$ cat src/rtl/johnson_pkg.sv
// Shared types and helpers for Johnson (twisted-ring) code consumers.
// Helpers take a zero-extended word plus its real width so any WIDTH up to JC_MAX_W can share them.
package johnson_pkg;

  typedef enum logic [1:0] {
    UNLOCKED = 2'd0,
    ARMED    = 2'd1,
    LOCKED   = 2'd2
  } state_e;

  typedef enum logic [1:0] {
    HOLD = 2'd0,
    FWD  = 2'd1,
    BWD  = 2'd2,
    JUMP = 2'd3
  } step_e;

  localparam int unsigned JC_MAX_W = 32;

  // A Johnson word has at most one boundary between its run of ones and its run of zeros.
  function automatic logic jc_legal(input logic [JC_MAX_W-1:0] word,
                                    input int unsigned          width);
    int unsigned edges;
    edges = 0;
    for (int unsigned i = 0; i < JC_MAX_W - 1; i++) begin
      if ((i + 1 < width) && (word[i] != word[i+1])) edges++;
    end
    return (edges <= 1);
  endfunction

  function automatic int unsigned jc_to_idx(input logic [JC_MAX_W-1:0] word,
                                            input int unsigned          width);
    int unsigned ones;
    logic        msb;
    ones = 0;
    msb  = 1'b0;
    for (int unsigned i = 0; i < JC_MAX_W; i++) begin
      if (i < width && word[i]) ones++;
      if (i == width - 1)       msb = word[i];
    end
    if (msb) return (2 * width - ones) % (2 * width);
    return ones;
  endfunction

endpackage

$ cat src/rtl/johnson_decoder_word_check.sv
// Combinational legality check and index decode of one WIDTH-bit Johnson word.
// Module name johnson_word_check; reusable by any Johnson consumer.
module johnson_word_check
  import johnson_pkg::*;
#(
  parameter  int WIDTH = 4,
  localparam int IDX_W = $clog2(2 * WIDTH)
) (
  input  logic [WIDTH-1:0] i_jc,
  output logic             o_legal,
  output logic [IDX_W-1:0] o_idx
);

  logic [JC_MAX_W-1:0] w_word;

  assign w_word  = JC_MAX_W'(i_jc);
  assign o_legal = jc_legal(w_word, WIDTH);
  assign o_idx   = IDX_W'(jc_to_idx(w_word, WIDTH));

endmodule

$ cat src/rtl/johnson_decoder.sv
// Johnson code receiver: decode, legality flag, sequence-lock tracker and saturating error counter.
// Build option: define JOHNSON_DEC_BIDIR_EN to accept backward steps and report direction on dir.
module johnson_decoder
  import johnson_pkg::*;
#(
  parameter  int WIDTH     = 4,
  parameter  int ERR_CNT_W = 8,
  localparam int IDX_W     = $clog2(2 * WIDTH)
) (
  input  logic                 clk,
  input  logic                 clr,
  input  logic                 in_valid,
  input  logic [WIDTH-1:0]     jc_in,
  output logic [IDX_W-1:0]     idx_out,
  output logic                 idx_valid,
  output logic                 illegal,
  output logic                 seq_err,
  output logic                 locked,
  output logic                 dir,
  output logic [ERR_CNT_W-1:0] err_count
);

  localparam logic [IDX_W-1:0]     IDX_LAST = IDX_W'(2 * WIDTH - 1);
  localparam logic [IDX_W-1:0]     IDX_ONE  = IDX_W'(1);
  localparam logic [ERR_CNT_W-1:0] ERR_ONE  = ERR_CNT_W'(1);

  logic                 w_legal;
  logic [IDX_W-1:0]     w_idx;
  logic [IDX_W-1:0]     w_idx_fwd;
  logic [IDX_W-1:0]     w_idx_bwd;
  step_e                w_step;
  logic                 w_in_seq;
  logic                 w_take_legal;
  logic                 w_take_illegal;
  state_e               w_state_nxt;
  logic                 w_seq_err_nxt;
  logic                 w_dir_nxt;

  state_e               r_state;
  logic [IDX_W-1:0]     r_idx;
  logic                 r_idx_valid;
  logic                 r_illegal;
  logic                 r_seq_err;
  logic                 r_dir;
  logic [ERR_CNT_W-1:0] r_err_count;

  johnson_word_check #(.WIDTH(WIDTH)) u_word_check (
    .i_jc    (jc_in),
    .o_legal (w_legal),
    .o_idx   (w_idx)
  );

  assign w_take_legal   = in_valid &  w_legal;
  assign w_take_illegal = in_valid & ~w_legal;

  // Neighbours of the previous index on the 2*WIDTH ring, so the wrap counts as a single step.
  always_comb begin
    w_idx_fwd = (r_idx == IDX_LAST) ? '0 : r_idx + IDX_ONE;
    w_idx_bwd = (r_idx == '0) ? IDX_LAST : r_idx - IDX_ONE;
    if (w_idx == r_idx)          w_step = HOLD;
    else if (w_idx == w_idx_fwd) w_step = FWD;
    else if (w_idx == w_idx_bwd) w_step = BWD;
    else                         w_step = JUMP;
  end

`ifdef JOHNSON_DEC_BIDIR_EN
  assign w_in_seq = (w_step == FWD) || (w_step == BWD);
`else
  assign w_in_seq = (w_step == FWD);
`endif

  // NOTE: every signal assigned here gets a default first, so no path leaves one unassigned and no latch is inferred.
  always_comb begin
    w_state_nxt   = r_state;
    w_seq_err_nxt = 1'b0;
    w_dir_nxt     = r_dir;

    if (w_take_illegal) begin
      w_state_nxt = UNLOCKED;
    end else if (w_take_legal) begin
      unique case (r_state)
        UNLOCKED: w_state_nxt = ARMED;
        ARMED: begin
          if (w_in_seq) w_state_nxt = LOCKED;
        end
        LOCKED: begin
          if (!w_in_seq && (w_step != HOLD)) begin
            w_seq_err_nxt = 1'b1;
            w_state_nxt   = ARMED;
          end
        end
        default: w_state_nxt = UNLOCKED;
      endcase
    end

`ifdef JOHNSON_DEC_BIDIR_EN
    if (w_take_legal && (r_state != UNLOCKED)) begin
      if (w_step == FWD)      w_dir_nxt = 1'b0;
      else if (w_step == BWD) w_dir_nxt = 1'b1;
    end
`else
    w_dir_nxt = 1'b0;
`endif
  end

  // NOTE: state uses non-blocking assignments so every flop samples pre-edge values regardless of block order.
  always_ff @(posedge clk or posedge clr) begin
    if (clr) begin
      r_state     <= UNLOCKED;
      r_idx       <= '0;
      r_idx_valid <= 1'b0;
      r_illegal   <= 1'b0;
      r_seq_err   <= 1'b0;
      r_dir       <= 1'b0;
      r_err_count <= '0;
    end else begin
      r_state     <= w_state_nxt;
      r_idx_valid <= w_take_legal;
      r_illegal   <= w_take_illegal;
      r_seq_err   <= w_seq_err_nxt;
      r_dir       <= w_dir_nxt;
      if (w_take_legal) r_idx <= w_idx;
      if ((w_take_illegal || w_seq_err_nxt) && (r_err_count != '1))
        r_err_count <= r_err_count + ERR_ONE;
    end
  end

  assign idx_out   = r_idx;
  assign idx_valid = r_idx_valid;
  assign illegal   = r_illegal;
  assign seq_err   = r_seq_err;
  assign locked    = (r_state == LOCKED);
  assign dir       = r_dir;
  assign err_count = r_err_count;

endmodule

$ cat config.mk
export PLATFORM = ihp-sg13g2
export DESIGN_NAME = johnson_decoder
export DESIGN_NICKNAME = d
export VERILOG_FILES = /design/src/rtl/johnson_pkg.sv /design/src/rtl/johnson_decoder_word_check.sv /design/src/rtl/johnson_decoder.sv
export SDC_FILE = /design/constraint.sdc
export NUM_CORES = 1
export LEC_CHECK = 0
export ABC_AREA = 1
export BUFFER_PORTS_ARGS = -buffer_cell sg13g2_buf_2
export CAP_MARGIN = 20
export CORE_MARGIN = 24
export CORE_UTILIZATION = 33
export CTS_BUF_LIST = sg13g2_buf_8
export DETAILED_ROUTE_END_ITERATION = 10
export PLACE_DENSITY = 0.53
export SYNTH_ARGS = -nofsm -noshare
export SYNTH_HDL_FRONTEND = slang
export SYNTH_HIERARCHICAL = 1
export SYNTH_SLANG_ARGS = --single-unit
$ cat constraint.sdc
create_clock -name clk -period 1.42 [get_ports clk]
set_clock_uncertainty 0.05 [all_clocks]
set_input_delay 0.142 -clock clk [delete_from_list [all_inputs] [get_ports clk]]
set_output_delay 0.142 -clock clk [all_outputs]
set_load 0.03 [all_outputs]
**Word level (Yosys, flattened, before mapping)**

Index checks and enable logic that the tools add are counted.

- Add/sub/neg operators: 9
- $lt $le $gt $ge: 1
- Eq/ne operators: 13
- Mux-type cells: 24
- Bitwise operators: 3
- Reductions and logical operators: 9

Operators with widths:

| operator | number |
|---|---|
| $add 32x1->32 const B | 2 |
| $mux 32 | 2 |
| $le 32x1->1 const B | 1 |
| $mux 3 | 7 |
| $mux 2 | 6 |
| $add 3x1->3 const B | 3 |
| $eq 3x3->1 | 3 |
| $add 8x1->8 const B | 1 |
| $mux 1 | 8 |
| $ne 8x8->1 const B | 1 |
| $pmux 2 s3 | 1 |
| $eq 2x1->1 const B | 2 |
| $reduce_bool 2->1 | 2 |
| $eq 3x3->1 const B | 1 |
| $logic_not 3->1 | 1 |
| $ne 1x1->1 | 3 |
| $ne 3x1->1 const B | 1 |
| $ne 3x3->1 const B | 1 |
| $reduce_and 3->1 | 1 |
| $sub 1x3->3 const A | 1 |
| $sub 3x1->3 const B | 1 |
| $add 1x1->2 const B | 1 |
| $and 1x1->1 | 2 |
| $eq 2x2->1 const B | 1 |
| 5 further kinds | 6 |

- Register bits after elaboration: 16
- Input port bits: 7
- Output and inout port bits: 16

**Longest topological paths before layout**

Gate-level depths: netlist (run 1).

- Depth after elaboration: 23
- Mapped depth: 16
- Mapped depth without buffers: 16

**By module**

The synthesis (run 1) kept the hierarchy.

Modules (own cells, without submodules):

| module | instances | cells an instance | area an instance (µm²) |
|---|---|---|---|
| johnson_decoder | 1 | 99 | 1520.5 |
| johnson_word_check | 1 | 22 | 185.0 |

**Worst setup path before layout (run 1)**

OpenSTA, ideal clock, no wires.

- Path kind: in2reg
- From: input port jc_in[1]
- To: register r_err_count[0] (netlist: err_count[0])
- Arrival: 1.090 ns
- Path slack: 0.160 ns
- Stages: 15
- Path buffers: 0
- Cells stage by stage: xor2_1 -> nand2_2 -> nand2_1 -> nand2_1 -> nand2_1 -> xnor2_1 -> nor2_1 -> nand2_1 -> nand2_1 -> nand2_2 -> nand3_1 -> nand2_2 -> nand2_2 -> nand2_1 -> nand2_1

- Longest elaborated chain between the ends: 21
- Elaborated cells on any way between the ends: 35
- Classes of those cells: 5 x add/sub; 1 x order compare; 6 x eq/ne; 15 x mux; 3 x bitwise; 5 x reduce/logical

Ends and longest elaborated chain:

| what | line | text |
|---|---|---|
| from (decl) | johnson_decoder.sv:13 | `input logic [WIDTH-1:0] jc_in,` |
| $mux 3 (*) | johnson_pkg.sv:38 | `if (i < width && word[i]) ones++;` |
| $add 3x1->3 | johnson_pkg.sv:38 |  |
| $mux 3 (*) | johnson_pkg.sv:38 |  |
| $add 3x1->3 | johnson_pkg.sv:38 |  |
| $mux 3 (*) | johnson_pkg.sv:38 |  |
| $sub 1x3->3 | johnson_pkg.sv:41 | `if (msb) return (2 * width - ones) % (2 * width);` |
| $mux 3 | johnson_pkg.sv:41 |  |
| $mux 3 (*) | johnson_pkg.sv:42 | `return ones;` |
| net w_idx[1] | johnson_decoder.sv:28 | `logic [IDX_W-1:0] w_idx;` |
| [... 5 more ...] | - |  |
| $logic_not 1->1 | johnson_decoder.sv:87 | `if (!w_in_seq && (w_step != HOLD)) begin` |
| $logic_and 1x1->1 (*) | johnson_decoder.sv:87 |  |
| $mux 1 (*) | johnson_decoder.sv:87 |  |
| $mux 1 (*) | johnson_decoder.sv:81 | `unique case (r_state)` |
| $mux 1 (*) | johnson_decoder.sv:80 | `end else if (w_take_legal) begin` |
| $mux 1 (*) | johnson_decoder.sv:78 | `if (w_take_illegal) begin` |
| $logic_or 1x1->1 (*) | johnson_decoder.sv:123 | `if ((w_take_illegal \|\| w_seq_err_nxt) && (r_err_count != '1))` |
| $logic_and 1x1->1 (*) | johnson_decoder.sv:123 |  |
| to (signal assigned) | johnson_decoder.sv:124 | `r_err_count <= r_err_count + ERR_ONE;` |
| to (decl) | johnson_decoder.sv:45 | `logic [ERR_CNT_W-1:0] r_err_count;` |

The timed path passes the listed nets; every way through them passes the cells marked *.
A chain may end at the register's enable or synchronous reset.

**Worst setup path in the final report (run 1)**

Ends and elaborated chain as after synthesis.

==> results of run 1 <==
==> layout by cell type (no fill, tap or decap) <==
master / synthesis / layout
buf_1: 2 / 11
or2_2: 1 / 1
nor2_2: 0 / 1
nand2_1: 39 / 27
a22oi_1: 1 / 1
xnor2_1: 6 / 6
nand2b_1: 2 / 2
buf_16: 0 / 2
mux2_2: 1 / 1
nand3_1: 11 / 11
tielo: 1 / 1
buf_8: 0 / 6
inv_1: 12 / 11
and3_1: 1 / 1
nor2b_1: 1 / 1
a21o_1: 1 / 1
dfrbpq_1: 16 / 16
nor3_1: 1 / 1
nor2_1: 6 / 5
nor2b_2: 3 / 3
xor2_1: 4 / 4
inv_2: 0 / 1
buf_2: 0 / 23
nand4_1: 1 / 1
a21oi_1: 1 / 1
o21ai_1: 4 / 4
nand2_2: 6 / 18
==> area by class of cell <==
cell class                 instances  area (µm²)
tie                                1        7.26
timing repair buffer              37         403
clock buffer                       5         118
multi-input combinational         90         882
sequential                        16         784
inverter                          12        67.1
fill                             294        2610
==> cells in the mapped netlist (2+ instances only) <==
| cell type | count |
|---|---|
| nand3_1 | 11 |
| nor2_1 | 6 |
| o21ai_1 | 4 |
| nand2_2 | 6 |
| xnor2_1 | 6 |
| xor2_1 | 4 |
| nor2b_2 | 3 |
| dfrbpq_1 | 16 |
| nand2_1 | 39 |
| inv_1 | 12 |
| nand2b_1 | 2 |
| buf_1 | 2 |
==> layer usage <==
metal / global-route usage (%) / wire (µm)
Metal2: 8.33 / 1780
Metal3: 5.30 / 1500
Metal4: 0 / 48
Metal5: 0 / 0
==> registers in the layout (all words and copies together), names as in the netlist <==
signal     flops
idx_valid      1
illegal        1
seq_err        1
err_count      8
r_state        2
idx_out        3
==> worst max-delay path, cell delays in order <==
cell and delay [ps]:
buf_16 50, xor2_1 110, nand2_2 100, nand3_1 60
nand2_2 70, xnor2_1 140, nor2_1 70, nand2_1 50
nand2_2 50, nand2_2 30, nand3_1 110, nand2_2 90
buf_1 90, nand3_1 90, nand2_2 50
==> what timing repair did <==
item | 4_1_cts | 5_1_grt
hold buffers | 0 | 0
setup endpoints to repair | 0 | 10
setup buffers | 0 | 3
resized for setup | 0 | 18
==> per-stage QoR <==
stage	total power, µW	util (%)	cells
5_1_grt	1770	46.5	161
3_5_place_dp	1270	40.8	153
4_1_cts	1660	43.2	158
2_1_floorplan	1120	-	121
6_report	1680	46.5	161
3_3_place_gp	1260	40.8	153
==> power breakdown <==
part           internal, µW  switching, µW  total [µW]
logic                   209            255         464
registers               759           72.7         832
clock network           258            125         384
total                  1230            453        1680
==> logic make-up (layout without fill, tap and decap cells) <==
group	count (synthesis)	in the layout	share of synthesized area [%]
AO/OA/AOI/OAI	7	7	4.04
XOR/XNOR	10	10	8.51
buffers and inverters	14	54	4.68
flip-flops	16	16	46.0
multiplexers	1	1	1.17
other	1	1	0.426
AND/OR/NAND/NOR	72	72	35.2
==> how the worst max path moves through the flow <==
| stage | from | to | slack (ps) | cells after the start |
|---|---|---|---|---|
| floorplan | jc_in[1] | err_count[0] | 160 | 15 |
| global placement | jc_in[1] | err_count[5] | -7 | 16 |
| detailed placement | jc_in[1] | err_count[0] | -60 | 16 |
| CTS | jc_in[1] | err_count[0] | 80 | 16 |
| global route | jc_in[1] | err_count[0] | -70 | 16 |
| finish | jc_in[1] | err_count[0] | 80 | 15 |
==> impl_metrics.py, run 1 <==
metrics = {
    "finish": {
        "post-route-cell-area_um2": 2260,
        "antennaDiodeCount": 0,
        "area_growth_pct": 32.6,
        "layout-drive-gt1-share_pct": 34.8,
        "final_nets": 170,
    },
    "floorplanning": {
        "taps": 0,
        "rows": 18,
        "dieArea_um2": 14400,
        "die_w_um": 120,
        "design.core.area_um2": 4870,
        "io_pins": 23,
        "start_util_pct": 35.0,
        "die_y_um": 120,
    },
    "power_and_ir_drop": {
        "power_density_nw_per_um2": 743,
        "p_leak_uw": 0.177,
        "vdd_ir_drop_max_uv": 4290,
    },
    "setup_path": {
        "crit_path_start_kind": "input port",
        "crit_fanout": 4,
        "rrSetupSlack_ps": 110,
        "rr_worst_depth": 11,
        "cp.required_ps": 1390,
        "crit_type": "input port to register",
        "end_kind": "register",
        "worstPathArrival_ps": 1310,
        "rr_startpoint": "err_count[0]",
        "r2r-end": "err_count[3]",
    },
    "clock_network": {
        "cts_max_level": 2,
        "cts_tree": "done",
        "cts_root_buf": "buf_8",
        "clk_pin_slew_worst_paths_ps": 20,
        "cts_buffers": 5,
        "cts.sinks": 16,
        "cts_buffer_depth": 2,
        "clock_latency_ps": 140,
    },
    "route": {
        "wl_um": 3330,
        "postRouteAntennaNets": 0,
        "post_drt_wl_per_cell_um": 20.7,
        "avgViaCountPerCell": 5.31,
        "drc": 0,
        "vias": 855,
        "drtIter0Drc": 65,
        "first_pass_iters": 4,
    },
    "global_routing": {
        "gr-usage-all-layers_pct": 3.32,
        "grt_pass1_vias": 806,
        "gr-total-overflow": 0,
        "antenna_found_initial": 0,
        "grt_max_degree": 9,
        "grt_pass1_wl_um": 5060,
    },
    "yosys": {
        "synth.area.top_cells": "dfrbpq_1 46%, nand2_1 17%, nand3_1 5.9%",
        "avgSynthCellArea_um2": 14.1,
        "synth_cells": 121,
        "synth_nets": 128,
        "synthesis.area_um2": 1710,
        "ys_seq_elements": 16,
        "yosys.area.top_type": "dfrbpq_1",
        "ys.flop_type": "dfrbpq_1",
        "synth_cell_types": 22,
        "synth_top_area_share_pct": 46.0,
        "ys_warn_count": 4,
        "synth-seq-area-share_pct": 46.0,
    },
    "place": {
        "dpl_cell_area_um2": 1980,
        "hpwl_um": 2530,
        "port_buffers": 21,
        "globalplace.congestion": 0.498,
        "place_ws_ps": -60.6,
    },
    "hold_path": {
        "hold_path_depth": 3,
        "min_to": "illegal",
        "hold_class": "input port to register",
        "worstHoldStart": "in_valid",
    },
    "timing": {
        "hold_violations": 0,
        "hold_ws_ps": 155,
        "drv_fanout": 0,
        "max-slew-margin-rel_pct": 90.0,
        "fin_crit_sh_pct": 94.1,
        "max_slew.worst_pin.slew_ps": 250,
        "setup_viol_count_final": 0,
        "finalCriticalPeriod_ps": 1340,
        "fmaxAchievable_ghz": 0.748,
        "setup_ws_ps": 83.8,
        "maxSlewViolCount": 0,
        "rsz0062_at_grt": "true",
        "fin_setup_tns_ps": 0,
    },
    "run_status": {
        "outcome": "finished clean",
    },
    "run": {
        "maxCapViolCount": 0,
    },
}
(Power assumes the default switching activity.)
==> run 2, diff against run 1 <==
--- a/config.mk
+++ b/config.mk
@@ -6,13 +6,13 @@
 export NUM_CORES = 1
 export LEC_CHECK = 0
 export ABC_AREA = 1
-export BUFFER_PORTS_ARGS = -buffer_cell sg13g2_buf_2
 export CAP_MARGIN = 20
 export CORE_MARGIN = 24
 export CORE_UTILIZATION = 33
 export CTS_BUF_LIST = sg13g2_buf_8
 export DETAILED_ROUTE_END_ITERATION = 10
-export PLACE_DENSITY = 0.53
+export DONT_BUFFER_PORTS = 1
+export PLACE_DENSITY = 0.48
 export SYNTH_ARGS = -nofsm -noshare
 export SYNTH_HDL_FRONTEND = slang
 export SYNTH_HIERARCHICAL = 1
==> run 2 against run 1 <==
Effect of this change: routed wire length down 8.8%; clock power about the same; global-route usage fell by 0.065 points; register-to-register slack improved by 90 ps; critical endpoint is now err_count[4]; largest power group unchanged; highest routed layer unchanged.
==> impl_metrics.py, run 2 (synthesis gave the netlist of run 1 again) <==
metrics = {
    "run_status": {
        "outcome": "finished clean",
    },
    "timing": {
        "rsz0062_at_grt": "false",
        "drv_fanout": 0,
        "finalCriticalPeriod_ps": 1230,
        "maxSlewViolCount": 0,
        "max_slew.worst_pin.slew_ps": 229,
        "hold_violations": 0,
        "fin_crit_sh_pct": 86.6,
        "max-slew-margin-rel_pct": 90.9,
        "setup_viol_count_final": 0,
        "fin_setup_tns_ps": 0,
        "fmaxAchievable_ghz": 0.814,
        "setup_ws_ps": 191,
    },
    "global_routing": {
        "gr-total-overflow": 0,
        "grt_max_degree": 9,
        "gr-usage-all-layers_pct": 3.25,
        "grt_pass1_wl_um": 5000,
        "grt_pass1_vias": 790,
        "antenna_found_initial": 0,
    },
    "route": {
        "first_pass_iters": 2,
        "metal3_length_um": 1310,
        "avgViaCountPerCell": 5.48,
        "wl_um": 3040,
        "post_drt_wl_per_cell_um": 21.9,
        "drtIter0Drc": 32,
        "drc": 0,
        "vias": 762,
        "metal2_length_um": 1710,
        "wl_metal4_um": 19,
        "postRouteAntennaNets": 0,
    },
    "finish": {
        "layout_commonest_cell": "nand2_1",
        "final_cell_mix": "39 x nand2_1, 16 x dfrbpq_1, 14 x buf_1, 12 x inv_1, 11 x nand3_1",
        "final_nets": 148,
        "area_growth_pct": 13.4,
        "utilization_pct": 39.7,
        "layout-drive-gt1-share_pct": 12.2,
        "largest_register_ff_count": 8,
        "antennaDiodeCount": 0,
        "post-route-cell-area_um2": 1930,
        "final_cells": 139,
    },
    "place": {
        "hpwl_um": 2460,
        "port_buffers": 0,
        "place_ws_ps": 37.6,
        "globalplace.congestion": 0.495,
        "dpl_cell_area_um2": 1810,
        "dp.cells": 133,
    },
    "clock_network": {
        "cts_buffers": 5,
        "clk_pin_slew_worst_paths_ps": 20,
        "cts_max_level": 2,
        "cts_buffer_depth": 2,
        "postCtsHoldBufs": 0,
        "cts_root_buf": "buf_8",
        "clock_latency_ps": 140,
        "cts.sinks": 16,
        "cts_tree": "done",
    },
    "setup_path": {
        "end_kind": "register",
        "crit_fanout": 7,
        "cp.required_ps": 1390,
        "rrSetupSlack_ps": 200,
        "rr_startpoint": "err_count[1]",
        "r2r-end": "err_count[4]",
        "rr_worst_depth": 10,
        "worstPathArrival_ps": 1200,
        "crit_type": "input port to register",
        "crit_path_start_kind": "input port",
        "cp-startpoint": "jc_in[1]",
        "cp-endpoint": "err_count[4]",
    },
    "floorplanning": {
        "start_util_pct": 35.0,
        "design.core.area_um2": 4870,
        "die_y_um": 120,
        "taps": 0,
        "dieArea_um2": 14400,
        "io_pins": 23,
        "rows": 18,
        "die_w_um": 120,
    },
    "power_and_ir_drop": {
        "p_leak_uw": 0.190,
        "vdd_ir_drop_max_uv": 2280,
        "power_density_nw_per_um2": 826,
    },
    "run": {
        "maxCapViolCount": 0,
    },
    "hold_path": {
        "hold_class": "input port to register",
    },
}
-- run 2: through the flow --
| step | hold slack, ps | total power (µW) |
|---|---|---|
| floorplan | 203 | 1120 |
| global placement | 240 | 1220 |
| detailed placement | 242 | 1230 |
| CTS | 96.7 | 1620 |
| global route | 92.9 | 1690 |
| finish | 95.5 | 1600 |
-- run 2: how the worst min path moves through the flow --
stage                             to  cells past startpoint      from  slack [ps]
final                        illegal                      2  in_valid         100
after global routing      idx_out[2]                      1  jc_in[3]          90
after CTS                    illegal                      2  in_valid         100
after detailed placement     illegal                      2  in_valid         240
after global placement       illegal                      2  in_valid         240
after floorplan              illegal                      2  in_valid         200
-- run 2: final cells by class --
type                    instances  area, µm²
inverters                      12       65.3
clock buffers                   5        118
repair buffers                 15        125
multi-input cells              90        835
fillers                       320       2930
tie cells                       1       7.26
flip-flops and latches         16        784
-- run 2: worst max-delay path, stage by stage --
cell and delay, ps:
xor2_1 100, nand2_2 80, nand2_1 40, nand2_1 50, nand2_1 50, xnor2_1 130
nor2_1 60, nand2_1 40, nand2_1 60, nand2_2 50, nand3_1 100, nand2_2 80
nand2_2 110, nand2_1 60, nand2_1 50
-- run 2: what timing repair did --
item,CTS,global route
resized for setup,0,0
endpoints found under the setup margin,0,3
setup buffers,0,1
-- run 2: routing by layer --
metal	part of all wire, %	track usage (%)	up-vias
Metal1	-	-	426
Metal2	56	8.39	330
Metal3	43	5.02	6
Metal4	0.63	0	0
Metal5	0	0	-
-- run 2: where the power goes --
group	switching, µW	internal, µW
logic	254	158
registers	45.2	759
clock network	123	258
==> run 3, diff against run 2 <==
==> constraint.sdc (replaced) <==
create_clock -name clk -period 1.4 [get_ports clk]
set_clock_uncertainty 0.05 [all_clocks]
set_input_delay 0.14 -clock clk [delete_from_list [all_inputs] [get_ports clk]]
set_output_delay 0.14 -clock clk [all_outputs]
set_load 0.03 [all_outputs]
==> run 3 against run 2 <==
Effect of this change: sequential share of layout area stayed put; combinational power increased by 1%; total power increased by 1.0%; global-route usage shrank 0.065 points; register-to-register slack hardly changed; setup slack got worse by 40 ps; critical path type unchanged; highest routed layer is now Metal3.
==> impl_metrics.py, run 3 (synthesis gave the netlist of run 1 again) <==
metrics = {
    "clock_network": {
        "clk_pin_slew_worst_paths_ps": 20,
        "cts_buffer_depth": 2,
        "cts_root_buf": "buf_8",
        "cts.sinks": 16,
        "cts_max_level": 2,
        "cts_buffers": 5,
        "clock_latency_ps": 140,
        "cts_tree": "done",
    },
    "setup_path": {
        "rr_startpoint": "err_count[0]",
        "worstPathArrival_ps": 1220,
        "cp.required_ps": 1370,
        "r2r-end": "err_count[4]",
        "rrSetupSlack_ps": 190,
        "crit_family": "simple AND/OR/NAND/NOR gates",
        "cp-startpoint": "jc_in[0]",
        "end_kind": "register",
        "crit_path_top_delay_cell": "xnor2_1",
        "cpMostUsedCell": "nand2_1",
        "cp_slowest_stage_delay_ps": 140,
        "rr_worst_depth": 10,
        "crit_type": "input port to register",
        "path_buf_inv": 0,
        "crit_fanout": 7,
        "cp_cell_sequence": "xor2_1 -> nand2_2 -> nand2_1 -> nand2_1 -> nand2_1 -> xnor2_1 -> nor2_1 -> nand2_1 -> nand2_1 -> nand2_2 -> nand3_1 -> nand2_2 -> nand2_2 -> nand2_1 -> nand2_1",
        "crit_path_start_kind": "input port",
    },
    "finish": {
        "final-seq-area_um2": 784,
        "antennaDiodeCount": 0,
        "final_nets": 148,
        "fillers": 318,
        "final_cell_mix": "39 x nand2_1, 16 x dfrbpq_1, 14 x buf_1, 12 x inv_1, 11 x nand3_1",
        "layout-drive-gt1-share_pct": 12.2,
        "largest_register_ff_count": 8,
        "area_growth_pct": 13.4,
        "layout_commonest_cell": "nand2_1",
        "multi_input_area_um2": 835,
    },
    "floorplanning": {
        "die_w_um": 120,
        "io_pins": 23,
        "dieArea_um2": 14400,
        "die_y_um": 120,
        "rows": 18,
        "start_util_pct": 35.0,
        "design.core.area_um2": 4870,
        "taps": 0,
    },
    "timing": {
        "drv_fanout": 0,
        "maxSlewViolCount": 0,
        "max_slew.worst_pin.slew_ps": 224,
        "setup_viol_count_final": 0,
        "setup_ws_ps": 151,
        "hold_violations": 0,
        "fin_setup_tns_ps": 0,
        "fmaxAchievable_ghz": 0.800,
        "finalCriticalPeriod_ps": 1250,
        "fin_crit_sh_pct": 89.2,
        "max-slew-margin-rel_pct": 91.1,
        "rsz0062_at_grt": "true",
        "hold_ws_ps": 87.5,
    },
    "place": {
        "place_ws_ps": -3.75,
        "hpwl_um": 2410,
        "port_buffers": 0,
        "globalplace.congestion": 0.494,
    },
    "route": {
        "wl_um": 2940,
        "vias": 741,
        "post_drt_wl_per_cell_um": 21.1,
        "avgViaCountPerCell": 5.33,
        "postRouteAntennaNets": 0,
        "drtIter0Drc": 22,
        "drc": 0,
        "first_pass_iters": 4,
    },
    "power_and_ir_drop": {
        "p_leak_uw": 0.191,
        "combPwrFrac_pct": 25.9,
        "seqPwrFrac_pct": 50.4,
        "p_clk_share_pct": 23.6,
        "netSwitchingFraction_pct": 26.1,
        "intPower_uw": 1190,
        "p_switching_uw": 421,
        "vdd_ir_drop_max_uv": 1750,
        "power_density_nw_per_um2": 834,
    },
    "run_status": {
        "outcome": "finished clean",
    },
    "hold_path": {
        "worstHoldStart": "in_valid",
        "hold_class": "input port to register",
        "min_to": "illegal",
        "hold_path_depth": 2,
    },
    "run": {
        "maxCapViolCount": 0,
    },
    "global_routing": {
        "grt_pass1_wl_um": 4880,
        "gr-total-overflow": 0,
        "antenna_found_initial": 0,
        "gr-usage-all-layers_pct": 3.19,
        "grt_pass1_vias": 804,
        "grt_max_degree": 9,
    },
}
==> run 3: cell counts in the layout (fill, tap and decap cells not counted) <==
No cell type changed its count.
==> run 3: power by group through the flow <==
stage	Combinational [µW]	Clock, µW	Sequential (µW)
final	418	381	814
after global routing	470	411	824
after CTS	427	390	817
after detailed placement	427	0	818
after global placement	419	0	821
after floorplan	227	0	907
==> run 3: metrics by stage <==
step | power (µW) | util (%) | cell area (µm²) | std cells
after global placement | 1240 | 37.2 | 1810 | 133
after detailed placement | 1250 | 37.2 | 1810 | 133
after floorplan | 1130 | - | 1710 | 121
after CTS | 1630 | 39.6 | 1930 | 138
final | 1610 | 39.7 | 1930 | 139
after global routing | 1700 | 39.7 | 1930 | 139
==> run 3: layout make-up <==
cell class / count / share of cell area, %
Multi-Input combinational cell: 90 / 43.2
Sequential cell: 16 / 40.5
Timing Repair Buffer: 15 / 6.47
Clock buffer: 5 / 6.10
Inverter: 12 / 3.38
Tie cell: 1 / 0.375
==> run 3: what timing repair did <==
item,4_1_cts,5_1_grt
setup buffers,0,1
gates resized for setup,0,0
endpoints found under the setup margin,0,8
hold buffers,0,0
==> run 3: worst max-delay path by stage <==
stage                        end  depth (start not counted)
floorplan           err_count[0]                         15
global placement    err_count[4]                         15
detailed placement  err_count[6]                         15
CTS                 err_count[4]                         15
global route        err_count[4]                         15
finish              err_count[4]                         15
==> run 3: per-layer routing <==
| layer | track usage, % | share of wire (%) | wire length (µm) |
|---|---|---|---|
| Metal5 | 0 | 0 | 0 |
| Metal4 | 0 | 0 | 0 |
| Metal2 | 8.16 | 57 | 1670 |
| Metal3 | 4.97 | 43 | 1270 |
